## config.mk

```make
export PLATFORM = ihp-sg13g2
export DESIGN_NAME = fifo_read_arbiter
export DESIGN_NICKNAME = d
export VERILOG_FILES = /design/src/rtl/fifo_read_arbiter.sv
export SDC_FILE = /design/constraint.sdc
export NUM_CORES = 1
export LEC_CHECK = 0
export ABC_AREA = 0
export BUFFER_PORTS_ARGS = -buffer_cell sg13g2_buf_2
export CORE_ASPECT_RATIO = 0.8
export CORE_UTILIZATION = 45
export DETAILED_ROUTE_END_ITERATION = 10
export GPL_TIMING_DRIVEN = 0
export HOLD_SLACK_MARGIN = 0.1
export PLACE_DENSITY_LB_ADDON = 0.1
export SYNTH_ARGS = -nofsm -noshare
export SYNTH_HDL_FRONTEND = slang
export SYNTH_SLANG_ARGS = --single-unit
```

## constraint.sdc

```tcl
create_clock -name sys_clk -period 2.7 [get_ports sys_clk]
set_input_delay 0.54 -clock sys_clk [delete_from_list [all_inputs] [get_ports sys_clk]]
set_output_delay 0.54 -clock sys_clk [all_outputs]
set_load 0.02 [all_outputs]
```

## src/rtl/fifo_read_arbiter.sv

```systemverilog
// fifo_read_arbiter
//   Round-robin readout arbiter that shares one GPIO data-return path between
//   two event FIFOs (ch0, ch1). A granted channel is read for a bounded burst
//   using one-cycle read strobes. Each word is held in DATA_out until the host
//   toggles ACK_in.
//
// Ports
//   sys_clk                 system clock, rising edge
//   RESET_in                asynchronous, active-high reset
//   ENABLE_in               arbitration allowed while high (checked at burst end)
//   BURST_LEN_in[7:0]       max words per grant, 0 means 256
//   ACK_in                  host ack toggle, any change consumes one word
//   CLR_in                  synchronous clear of OVF_out and WORDS_out
//   DATA0_in/DATA1_in       FIFO read data, valid one cycle after the strobe
//   CNT0_in/CNT1_in         FIFO word counts
//   FULL0_in/FULL1_in       FIFO full flags
//   RD0_out/RD1_out         one-cycle FIFO read strobes
//   DATA_out/CH_out/LAST_out  held word, its channel, end-of-burst marker
//   VALID_out               DATA_out holds an unacknowledged word
//   BUSY_out                FSM not idle
//   OVF_out[1:0]            sticky full flags {ch1,ch0}
//   WORDS_out[31:0]         words acknowledged, wraps
//
// state      | meaning
// -----------+------------------------------------------------------------
// S_IDLE     | waiting for ENABLE_in and a nonempty FIFO
// S_ARB      | pick channel, load burst down-counter
// S_READ     | read strobe to granted FIFO for this single cycle
// S_CAPTURE  | register returned word into the output holding register
// S_WAIT_ACK | word presented, waiting for the host ack toggle

module fifo_read_arbiter #(
  parameter int CNT_W  = 16,   // must be >= 9 so a count can be compared to 256
  parameter int DATA_W = 32
) (
  input  logic              sys_clk,
  input  logic              RESET_in,
  input  logic              ENABLE_in,
  input  logic [7:0]        BURST_LEN_in,
  input  logic              ACK_in,
  input  logic              CLR_in,
  input  logic [DATA_W-1:0] DATA0_in,
  input  logic [DATA_W-1:0] DATA1_in,
  input  logic [CNT_W-1:0]  CNT0_in,
  input  logic [CNT_W-1:0]  CNT1_in,
  input  logic              FULL0_in,
  input  logic              FULL1_in,
  output logic              RD0_out,
  output logic              RD1_out,
  output logic [DATA_W-1:0] DATA_out,
  output logic              VALID_out,
  output logic              CH_out,
  output logic              LAST_out,
  output logic              BUSY_out,
  output logic [1:0]        OVF_out,
  output logic [31:0]       WORDS_out
);

  localparam logic [2:0] S_IDLE     = 3'd0;
  localparam logic [2:0] S_ARB      = 3'd1;
  localparam logic [2:0] S_READ     = 3'd2;
  localparam logic [2:0] S_CAPTURE  = 3'd3;
  localparam logic [2:0] S_WAIT_ACK = 3'd4;

  logic [2:0]        state;
  logic              grant;
  logic              last_grant;
  logic [8:0]        remaining;
  logic              ack_q;
  logic [DATA_W-1:0] data_q;
  logic              valid_q;
  logic              ch_q;
  logic              last_q;
  logic [1:0]        ovf_q;
  logic [31:0]       words_q;

  logic              ne0;
  logic              ne1;
  logic              arb_pick;
  logic [8:0]        burst_words;
  logic [CNT_W-1:0]  burst_ext;
  logic [CNT_W-1:0]  cnt_pick;
  logic [8:0]        first_len;
  logic              grant_cnt_nz;
  logic              ack_evt;

  assign ne0 = |CNT0_in;
  assign ne1 = |CNT1_in;

  // With both FIFOs pending, alternate away from the last grant; otherwise
  // take whichever is nonempty (ne1 alone selects ch1, ne0 alone selects ch0).
  assign arb_pick     = (ne0 && ne1) ? ~last_grant : ne1;
  assign burst_words  = (BURST_LEN_in == 8'd0) ? 9'd256 : {1'b0, BURST_LEN_in};
  assign burst_ext    = CNT_W'(burst_words);
  assign cnt_pick     = arb_pick ? CNT1_in : CNT0_in;
  assign first_len    = (cnt_pick < burst_ext) ? cnt_pick[8:0] : burst_words;
  assign grant_cnt_nz = grant ? ne1 : ne0;
  assign ack_evt      = ACK_in ^ ack_q;

  // Strobes decode straight from state so an async reset drops them at once.
  assign RD0_out   = (state == S_READ) && !grant;
  assign RD1_out   = (state == S_READ) &&  grant;
  assign BUSY_out  = (state != S_IDLE);
  assign DATA_out  = data_q;
  assign VALID_out = valid_q;
  assign CH_out    = ch_q;
  assign LAST_out  = last_q;
  assign OVF_out   = ovf_q;
  assign WORDS_out = words_q;

  // ack_q follows ACK_in every cycle; WAIT_ACK is at least four cycles away
  // from reset release, so the reset value can never produce a false ack.
  always_ff @(posedge sys_clk or posedge RESET_in) begin
    if (RESET_in) ack_q <= 1'b0;
    else          ack_q <= ACK_in;
  end

  always_ff @(posedge sys_clk or posedge RESET_in) begin
    if (RESET_in) begin
      state      <= S_IDLE;
      grant      <= 1'b0;
      last_grant <= 1'b1;
      remaining  <= 9'd0;
      data_q     <= '0;
      valid_q    <= 1'b0;
      ch_q       <= 1'b0;
      last_q     <= 1'b0;
    end else begin
      case (state)
        S_IDLE: begin
          if (ENABLE_in && (ne0 || ne1)) state <= S_ARB;
        end
        S_ARB: begin
          if (ne0 || ne1) begin
            grant      <= arb_pick;
            last_grant <= arb_pick;
            remaining  <= first_len;
            state      <= S_READ;
          end else begin
            state <= S_IDLE;
          end
        end
        S_READ: begin
          remaining <= remaining - 9'd1;
          state     <= S_CAPTURE;
        end
        S_CAPTURE: begin
          data_q  <= grant ? DATA1_in : DATA0_in;
          ch_q    <= grant;
          last_q  <= (remaining == 9'd0);
          valid_q <= 1'b1;
          state   <= S_WAIT_ACK;
        end
        S_WAIT_ACK: begin
          if (ack_evt) begin
            valid_q <= 1'b0;
            // A FIFO that drained early ends the burst without a LAST word.
            if ((remaining != 9'd0) && grant_cnt_nz) state <= S_READ;
            else if (ENABLE_in)                      state <= S_ARB;
            else                                     state <= S_IDLE;
          end
        end
        default: state <= S_IDLE;
      endcase
    end
  end

  // Set has priority over clear so a full pulse coincident with CLR_in is kept.
  always_ff @(posedge sys_clk or posedge RESET_in) begin
    if (RESET_in) ovf_q <= 2'b00;
    else          ovf_q <= (CLR_in ? 2'b00 : ovf_q) | {FULL1_in, FULL0_in};
  end

  always_ff @(posedge sys_clk or posedge RESET_in) begin
    if (RESET_in)                             words_q <= 32'd0;
    else if (CLR_in)                          words_q <= 32'd0;
    else if ((state == S_WAIT_ACK) && ack_evt) words_q <= words_q + 32'd1;
  end

endmodule

```

-- Word-level counts from Yosys, hierarchy flattened
Cells that the tools add are included.
- register bits after elaboration: 84
- bits of input ports: 111
- order comparisons: 1
- bitwise operators: 3
- multiplexer cells: 19
- reductions and logical operators: 22
- add/sub/neg operators: 2
- equal/unequal tests: 7
- operators by type and width (kind ; number):
    two-way mux 32 bit ; 3
    adder 32 x 1 -> 32 bit, second input constant ; 1
    OR reduction 16 bit ; 2
    two-way mux 9 bit ; 3
    case mux 9 bit (2 select lines) ; 1
    less-than comparator 16 x 9 -> 1 bit ; 1
    two-way mux 16 bit ; 1
    case mux 3 bit (5 select lines) ; 1
    logical NOT 9 bit ; 1
    nonzero test 9 bit ; 1
    subtractor 9 x 1 -> 9 bit, second input constant ; 1
    logical NOT 8 bit ; 1
    AND reduction 2 bit ; 4
    equality test 3 x 2 -> 1 bit, second input constant ; 2
    logical AND 1 bit ; 6
    two-way mux 2 bit ; 3
    two-way mux 3 bit ; 2
    != test 2 bit, second input constant ; 3
    nonzero test 2 bit ; 3
    two-way mux 1 bit ; 4
    equality test 3 x 1 -> 1 bit, second input constant ; 1
    equality test 3 bit, second input constant ; 1
    logical NOT 3 bit ; 1
    nonzero test 3 bit ; 1
    other kinds (6) ; 6

-- Longest topological paths before layout
Gate-level depths: netlist (run 1).
- word-level depth: 8
- mapped depth: 13
- gate-level depth less buffers: 9

-- Worst setup path before layout (run 1)
No wires, ideal clock.
- path type: input to register
- start point: input ACK_in
- end point: register words_q[31], in the netlist WORDS_out[31]
- arrival time: 2.151 ns
- library setup time: 0.117 ns
- path slack: 0.432 ns
- cell stages on the path: 12
- cells stage by stage: xor2_1 -> nand4_1 -> nor3_2 -> and4_1 -> buf_8 -> and3_1 -> buf_8 -> and4_1 -> buf_8 -> nand4_1 -> nor3_1 -> a21o_1
- word-level cells in the longest chain between the ends: 3
- RTL lines (element ; line ; RTL):
    from (decl) ; 40 ; input logic ACK_in,
    XOR 1 bit ; 98 ; assign ack_evt = ACK_in ^ ack_q;
    logical AND 1 bit ; 177 ; else if ((state == S_WAIT_ACK) && ack_evt) words_q <= words_q + 32'd1;
    nonzero test 2 bit (no line) ; - ;
    to (signal assigned) ; 177 ;
    to (decl) ; 75 ; logic [31:0] words_q;
No other way between the ends.
A chain may end at the register's enable or synchronous reset.

-- Worst setup path after layout (run 1)
- start point: input CNT0_in[2]
- end point: register remaining[1]
- word-level cells in the longest chain between the ends: 8
- elaborated cells on any way between the ends: 11
- those cells by class: order compare (1); eq/ne (1); mux (5); reduce/logical (4)
- RTL lines (element ; line ; RTL):
    from (decl) ; 44 ; input logic [CNT_W-1:0] CNT0_in,
    OR reduction 16 bit ; 87 ; assign ne0 = |CNT0_in;
    logical AND 1 bit ; 92 ; assign arb_pick = (ne0 && ne1) ? ~last_grant : ne1;
    two-way mux 1 bit ; 92 ;
    two-way mux 16 bit ; 95 ; assign cnt_pick = arb_pick ? CNT1_in : CNT0_in;
    less-than comparator 16 x 9 -> 1 bit ; 96 ; assign first_len = (cnt_pick < burst_ext) ? cnt_pick[8:0] : burst_words;
    two-way mux 9 bit ; 96 ;
    two-way mux 9 bit ; 134 ; if (ne0 || ne1) begin
    case mux 9 bit (2 select lines) ; 129 ; case (state)
    to (signal assigned) ; 137 ; remaining <= first_len;
    to (signal assigned) ; 144 ; remaining <= remaining - 9'd1;
    to (decl) ; 68 ; logic [8:0] remaining;
Several ways; a longest one is shown, not always the timed one. The select of a mux whose other input is x is not followed.

==> results of run 1 <==
-- per-layer routing --
metal,part of all wire,routed length (µm),global-route usage
Metal2,0.52,11500,0.233
Metal4,0.024,538,0.000868
Metal5,0.00045,10,0
Metal3,0.46,10200,0.157
-- where the power goes --
part	total, W	switching, W	internal, W
sequential	0.00227	0.000115	0.00216
combinational	0.00152	0.000960	0.000556
clock	0.00131	0.000411	0.000899
total	0.00510	0.00149	0.00361
-- final timing paths --
kind,end,cells past startpoint
worst max-delay path,remaining[1],12
min in group asynchronous,WORDS_out[8],3
worst max register to register,WORDS_out[29],13
max in group asynchronous,WORDS_out[1],6
worst min-delay path,DATA_out[19],2
worst min register to register,DATA_out[19],2
-- cell type report --
| class | instances | area, µm² |
|---|---|---|
| Fill cell | 1004 | 7300 |
| Sequential cell | 84 | 4120 |
| Clock inverter | 12 | 65.3 |
| Inverter | 20 | 109 |
| Multi-Input combinational cell | 439 | 4190 |
| Clock buffer | 17 | 749 |
| Timing Repair Buffer | 221 | 1930 |
| Buffer | 38 | 352 |
-- cells in the mapped netlist, drive strengths merged --
master	number	area, µm²
and3	2	25.4
nor4	11	131
nand2b	9	81.6
and2	9	81.6
nand2	64	464
nand3b	2	25.4
nor3	17	161
xor2	18	261
or3	2	25.4
nand3	14	127
nand4	12	131
o21ai	64	581
a22oi	9	97.6
mux2	2	36.3
a21oi	54	490
buf	38	352
a221oi	14	203
inv	20	109
nor2b	41	372
or2	7	63.5
a21o	12	152
dfrbpq	84	4120
xnor2	12	174
or4	1	14.5
and4	4	59.9
nor2	59	435
-- worst min-delay path, stage by stage (launching register included) --
cell	delay [ns]
dfrbpq_1	0.17
nand2_1	0.03
o21ai_1	0.04
-- kinds of logic (layout without fill, tap and decap cells) --
group | count (synthesis) | in the layout | synth area share
simple gates | 254 | 254 | 0.251
buf+inv | 58 | 308 | 0.0525
compound gates | 153 | 153 | 0.174
mux | 2 | 2 | 0.00414
xor+xnor | 30 | 30 | 0.0497
flops | 84 | 84 | 0.469
-- sequential cells by signal (all words and copies together) (netlist names) --
register / flops
remaining: 9
CH_out: 1
ack_q: 1
VALID_out: 1
WORDS_out: 32
DATA_out: 32
OVF_out: 2
last_grant: 1
state: 3
grant: 1
LAST_out: 1
-- per-stage QoR --
stage / total power (W) / util / setup slack (ns) / hold slack [ns] / TNS, ns
floorplan: 0.00317 / - / 0.432 / 0.296 / 0
global placement: 0.00368 / 0.553 / -0.126 / 0.272 / -9.53
detailed placement: 0.00380 / 0.569 / 0.0136 / 0.276 / 0
CTS: 0.00512 / 0.612 / 0.309 / 0.285 / 0
global route: 0.00534 / 0.612 / 0.0477 / 0.298 / 0
finish: 0.00510 / 0.612 / 0.267 / 0.284 / 0
==> impl_metrics.tcl, run 1 <==
set metrics [dict create \
    critPathLaunchType "primary input" \
    drcViolationCount 0 \
    cts-hold-fix-buffers 0 \
    fin_crit_sh 0.901 \
    violations "fanout limit" \
    post-route-min-period_ns 2.43 \
    grt_pass1_vias 5087 \
    nWellTaps 0 \
    timing.fmax_ghz 0.411 \
    cts_tree "done" \
    crit_start "CNT0_in[2]" \
    cts_max_level 4 \
    final_cell_area_um2 11500 \
    drt_iter0_markers 261 \
    relSlewSlack 0.862 \
    gr-total-overflow 0 \
    ys_seq_area_frac 0.469 \
    ant_nets 0 \
    ys_types 33 \
    io_buffers 180 \
    synth-seq-cells 84 \
    synthCells 581 \
    ys_warn_count 1 \
    final_nets 932 \
    postCtsSetupBuffers 0 \
    avgSynthCellArea_um2 15.1 \
    dr.pass1.iters 5 \
    drv_fanout 1 \
    finClkSkew_ns 0.00363 \
    clkSlewWorstSetupHoldPaths_ns 0.03 \
    initial_core_util 0.466 \
    crit_slowest_cell "o21ai_1" \
    ios 183 \
    drt_wl_total_um 22200 \
    cts_buffers 17 \
    die_w_um 191 \
    grt_antenna_before_repair 0 \
    worstSetupPathType "primary input to flip-flop" \
    drive_above_1_share 0.252 \
    num_antenna_cells 0 \
    core.rowCount 32 \
    rr_startpoint "state[2]" \
    cellPowerDensity_nw_per_um2 443 \
    cpMostUsedCell "o21ai_1" \
    rsz0062_at_grt "no" \
    via_per_inst 6.02 \
    die-height_um 160 \
    cp_data_arrival_time_ns 2.57 \
    grt_max_degree 17 \
    placed_cell_area_um2 10700 \
    route.vias.total 5006 \
    status "finished, violations left" \
    path_buf_inv 3 \
    syn2layout_area_growth_pct 31.3 \
    final_cells 831 \
    crit_fanout 8 \
    leakage_nw 530 \
    synth_fp_nets 692 \
    core-area_um2 18800 \
    layout_common_cells "buf_2, dfrbpq_1, buf_1" \
    gp_congestion 0.505 \
    max_stage_delay_ns 0.24 \
    clkSinkCount 84 \
    hpwl_um 18200 \
    setup_viol 0 \
    cp_top_family "compound AO/OA/AOI/OAI gates" \
    cts_buffer_depth 2 \
    hold_path.class "flip-flop to flip-flop" \
    end_kind "flip-flop" \
    dieArea_um2 30500 \
    finalHoldViolations 0 \
    layout_commonest_cell "buf_2" \
    tightest_slew_ns 0.347 \
    maxCapViolations 0 \
    grt.total_usage 0.0959 \
    holdCritStartpoint "DATA_out[19]" \
    cp_cell_sequence "buf_2 > nor3_1 > nand4_1 > o21ai_1 > buf_2 > buf_1 > a21oi_1 > a221oi_1 > o21ai_1 > o21ai_1 > a21oi_1 > a221oi_1" \
    dpl.cell_count 802 \
    wl_per_cell_um 26.8 \
    ir_worst_vdd_mv 5.71 \
    grt_pass1_wl_um 34100 \
    cts_resized 0 \
    syn-cell-area_um2 8770 \
    required_ns 2.84 \
    r2r_slack_ns 0.51 \
    slew_viol_final 0 \
    cts_root_buffer "buf_8" \
    clk_latency_ns 0.29 \
]
Note: power is estimated with default switching activity, not from simulation.
==> run 2, diff against run 1 <==
Settings changed: CORE_UTILIZATION 45 to 52.
==> impl_metrics.tcl, run 2 (same netlist as run 1, synthesis figures left out) <==
set metrics [dict create \
    status "finished, violations left" \
    violations "fanout limit" \
    maxCapViolations 0 \
    clkSinkCount 84 \
    post-route-min-period_ns 2.40 \
    cellPowerDensity_nw_per_um2 445 \
    relSlewSlack 0.877 \
    syn2layout_area_growth_pct 31.2 \
    postCtsSetupBuffers 0 \
    nWellTaps 0 \
    final_cells 830 \
    cts_max_level 4 \
    cts_buffer_depth 2 \
    worst_slack_ns 0.298 \
    dpl.cell_count 801 \
    drt_iter0_markers 292 \
    crit_fanout 8 \
    cts_root_buffer "buf_8" \
    use_metal2 0.285 \
    tightest_slew_ns 0.307 \
    critPathLaunchType "primary input" \
    ir_worst_vdd_mv 14.7 \
    final_nets 931 \
    leakage_nw 384 \
    busiest_layer "Metal2" \
    required_ns 2.85 \
    wl_per_cell_um 26.7 \
    grt_antenna_before_repair 0 \
    drv_fanout 1 \
    ant_nets 0 \
    die-height_um 151 \
    clkSlewWorstSetupHoldPaths_ns 0.03 \
    cp_data_arrival_time_ns 2.55 \
    worstSetupPathType "primary input to flip-flop" \
    drt_wl_total_um 22200 \
    hpwl_um 17900 \
    gp_congestion 0.586 \
    drcViolationCount 0 \
    grt_pass1_wl_um 34600 \
    dp_slack_ns 0.0644 \
    core-area_um2 16400 \
    core.rowCount 30 \
    timing.fmax_ghz 0.416 \
    grt_max_degree 17 \
    fin_crit_sh 0.890 \
    cts_tree "done" \
    dr.pass1.iters 4 \
    grt.total_usage 0.111 \
    setup_viol 0 \
    dieArea_um2 27200 \
    io_buffers 180 \
    ios 183 \
    hold_path.class "flip-flop to flip-flop" \
    rsz0062_at_grt "no" \
    num_antenna_cells 0 \
    slew_viol_final 0 \
    finalHoldViolations 0 \
    drive_above_1_share 0.252 \
    initial_core_util 0.535 \
    via_per_inst 6.00 \
    route.vias.total 4981 \
    cts_resized 0 \
    gr-total-overflow 0 \
    layout_common_cells "buf_2, dfrbpq_1, buf_1" \
    clk_latency_ns 0.30 \
    layout_commonest_cell "buf_2" \
    cts-hold-fix-buffers 0 \
    metal3_usage 0.174 \
    use_metal4 0.000173 \
    grt_pass1_vias 5114 \
    die_w_um 180 \
    end_kind "flip-flop" \
    cts_buffers 17 \
    finClkSkew_ns 0.0202 \
]
[run 2: changes by cell type in the layout (fill, tap and decap cells not counted), sizes merged]
cell	before	now
buf	276	275
[run 2: path summary, 6_finish.rpt]
check / from / to / slack (ns) / cells after the start
max: CNT0_in[2] / remaining[4] / 0.30 / 12
min: DATA_out[16] / DATA_out[16] / 0.28 / 2
max reg2reg: state[2] / WORDS_out[31] / 0.54 / 13
min reg2reg: DATA_out[16] / DATA_out[16] / 0.28 / 2
max in group asynchronous: RESET_in / DATA_out[18] / 1.55 / 5
min in group asynchronous: RESET_in / WORDS_out[3] / 0.78 / 4
[run 2: final cells by class]
cell class	count	area [µm²]
inverter	20	109
sequential	84	4120
timing repair buffer	220	1920
buffer	38	352
multi-input combinational	439	4190
clock buffer	17	749
fill	793	4880
clock inverter	12	65.3
[run 2: report_power, final]
part | switching [W] | internal (W)
clock | 0.000422 | 0.000899
sequential | 0.000123 | 0.00216
combinational | 0.000958 | 0.000556
[run 2: metal layers]
metal,wire length [µm],up-vias
Metal5,0,-
Metal4,630,0
Metal3,9940,143
Metal2,11600,2274
Metal1,-,2564
[run 2: metrics by stage]
| stage | TNS (ns) | total power [W] | instance area (µm²) | hold slack, ns | util |
|---|---|---|---|---|---|
| after floorplan | 0 | 0.00317 | 8770 | 0.296 | - |
| after global placement | -7.66 | 0.00367 | 10400 | 0.272 | 0.635 |
| after detailed placement | 0 | 0.00378 | 10700 | 0.277 | 0.653 |
| after CTS | 0 | 0.00512 | 11500 | 0.285 | 0.702 |
| after global routing | 0 | 0.00536 | 11500 | 0.301 | 0.702 |
| final | 0 | 0.00512 | 11500 | 0.282 | 0.702 |
[run 2: worst max-delay path, cell delays in order]
cell,delay [ns]
buf_2,0.08
nor3_1,0.19
nand4_1,0.23
o21ai_1,0.24
buf_2,0.15
buf_1,0.15
a21oi_1,0.10
a221oi_1,0.16
o21ai_1,0.09
o21ai_1,0.23
a21oi_1,0.21
a221oi_1,0.19
==> run 3, diff against run 2 <==
Settings changed: RECOVER_POWER from default to 50.
==> impl_metrics.tcl, run 3 (same netlist as run 1, synthesis figures left out) <==
set metrics [dict create \
    hpwl_um 17900 \
    timing.fmax_ghz 0.419 \
    tightest_slew_ns 0.307 \
    cp.depth 12 \
    crit_fanout 8 \
    route.vias.total 4976 \
    core.rowCount 30 \
    gp_congestion 0.586 \
    cpMostUsedCell "o21ai_1" \
    cts_root_buffer "buf_8" \
    placed_cell_area_um2 10700 \
    drcViolationCount 0 \
    required_ns 2.85 \
    grt_pass1_vias 5114 \
    cts_max_level 4 \
    grt_pass1_wl_um 34600 \
    cellPowerDensity_nw_per_um2 443 \
    cts_buffers 17 \
    r2r-end "WORDS_out[31]" \
    final_cell_area_um2 11400 \
    cp_top_family "compound AO/OA/AOI/OAI gates" \
    layout_commonest_cell "buf_2" \
    grt.total_usage 0.111 \
    slew_viol_final 0 \
    relSlewSlack 0.877 \
    syn2layout_area_growth_pct 30.4 \
    num_antenna_cells 0 \
    worstSetupPathType "primary input to flip-flop" \
    gr-total-overflow 0 \
    cts_buffer_depth 2 \
    grt_max_degree 17 \
    violations "fanout limit" \
    critPathLaunchType "primary input" \
    tns_ns 0 \
    rr_startpoint "state[2]" \
    drt_wl_total_um 22200 \
    final_cells 830 \
    nWellTaps 0 \
    finish.utilization 0.698 \
    dieArea_um2 27200 \
    leakage_nw 382 \
    cp_data_arrival_time_ns 2.54 \
    postCtsSetupBuffers 0 \
    layout_common_cells "buf_2, buf_1, dfrbpq_1" \
    rsz0062_at_grt "no" \
    final_nets 931 \
    dpl.cell_count 801 \
    cts_resized 0 \
    core-area_um2 16400 \
    cts_tree "done" \
    r2r_cells 13 \
    status "finished, violations left" \
    io_buffers 180 \
    clk_latency_ns 0.30 \
    p_total_w 0.00506 \
    ios 183 \
    ir_worst_vdd_mv 12.8 \
    finalHoldViolations 0 \
    path_buf_inv 3 \
    ant_nets 0 \
    drt_iter0_markers 288 \
    drv_fanout 1 \
    hold_path.class "flip-flop to flip-flop" \
    setup_viol 0 \
    wl_per_cell_um 26.7 \
    drive_above_1_share 0.202 \
    cts-hold-fix-buffers 0 \
    maxCapViolations 0 \
    die_w_um 180 \
    end_kind "flip-flop" \
    grt_antenna_before_repair 0 \
    dr.pass1.iters 5 \
    crit_slowest_cell "nand4_1" \
    initial_core_util 0.535 \
    clkSlewWorstSetupHoldPaths_ns 0.03 \
    holdCritStartpoint "DATA_out[16]" \
    clkSinkCount 84 \
    fin_crit_sh 0.885 \
    finClkSkew_ns 0.0187 \
    crit_start "CNT0_in[2]" \
    post-route-min-period_ns 2.39 \
    die-height_um 151 \
    r2r_slack_ns 0.54 \
    cp_cell_sequence "buf_2 > nor3_1 > nand4_1 > o21ai_1 > buf_2 > buf_1 > a21oi_1 > a221oi_1 > o21ai_1 > o21ai_1 > a21oi_1 > a221oi_1" \
    cp-endpoint "remaining[4]" \
    via_per_inst 6.00 \
    max_stage_delay_ns 0.23 \
]
-- run 3: cell type report --
class | instances | area, µm²
buffer | 38 | 352
clock buffer | 17 | 749
clock inverter | 12 | 65.3
fill | 818 | 4950
inverter | 20 | 109
multi-input combinational | 439 | 4190
sequential | 84 | 4120
timing repair buffer | 220 | 1850
-- run 3: how the worst min path moves through the flow --
stage | depth (start not counted) | to
after floorplan | 2 | remaining[8]
after global placement | 2 | DATA_out[8]
after detailed placement | 2 | DATA_out[4]
after CTS | 2 | DATA_out[4]
after global routing | 2 | DATA_out[13]
final | 2 | DATA_out[16]
-- run 3: per-stage QoR --
stage	hold slack, ns	setup slack, ns
6_report	0.282	0.312
3_5_place_dp	0.277	0.0644
3_3_place_gp	0.272	-0.111
5_1_grt	0.300	0.117
4_1_cts	0.285	0.384
2_1_floorplan	0.296	0.432
-- run 3: report_power, final --
part           internal, W  switching, W  total (W)
logic             0.000511      0.000955    0.00147
clock network     0.000900      0.000422    0.00132
registers          0.00216      0.000118    0.00228
total              0.00357       0.00150    0.00506
-- run 3: worst register-to-register path: stages (launching register included) --
cell and delay (ns):
dfrbpq_1 0.17, buf_2 0.07, buf_1 0.15, nand4_1 0.28, nor3_2 0.21, and4_1 0.22
buf_8 0.09, and3_1 0.14, buf_8 0.09, and4_1 0.19, buf_8 0.10, nand4_1 0.15
nor3_1 0.11, a21o_1 0.09
-- run 3: metal layers --
metal	vias to the layer above	track usage	wire length, µm
Metal2	2273	0.285	11600
Metal5	-	0	0
Metal1	2564	-	-
Metal4	0	0.000173	697
Metal3	139	0.174	9920
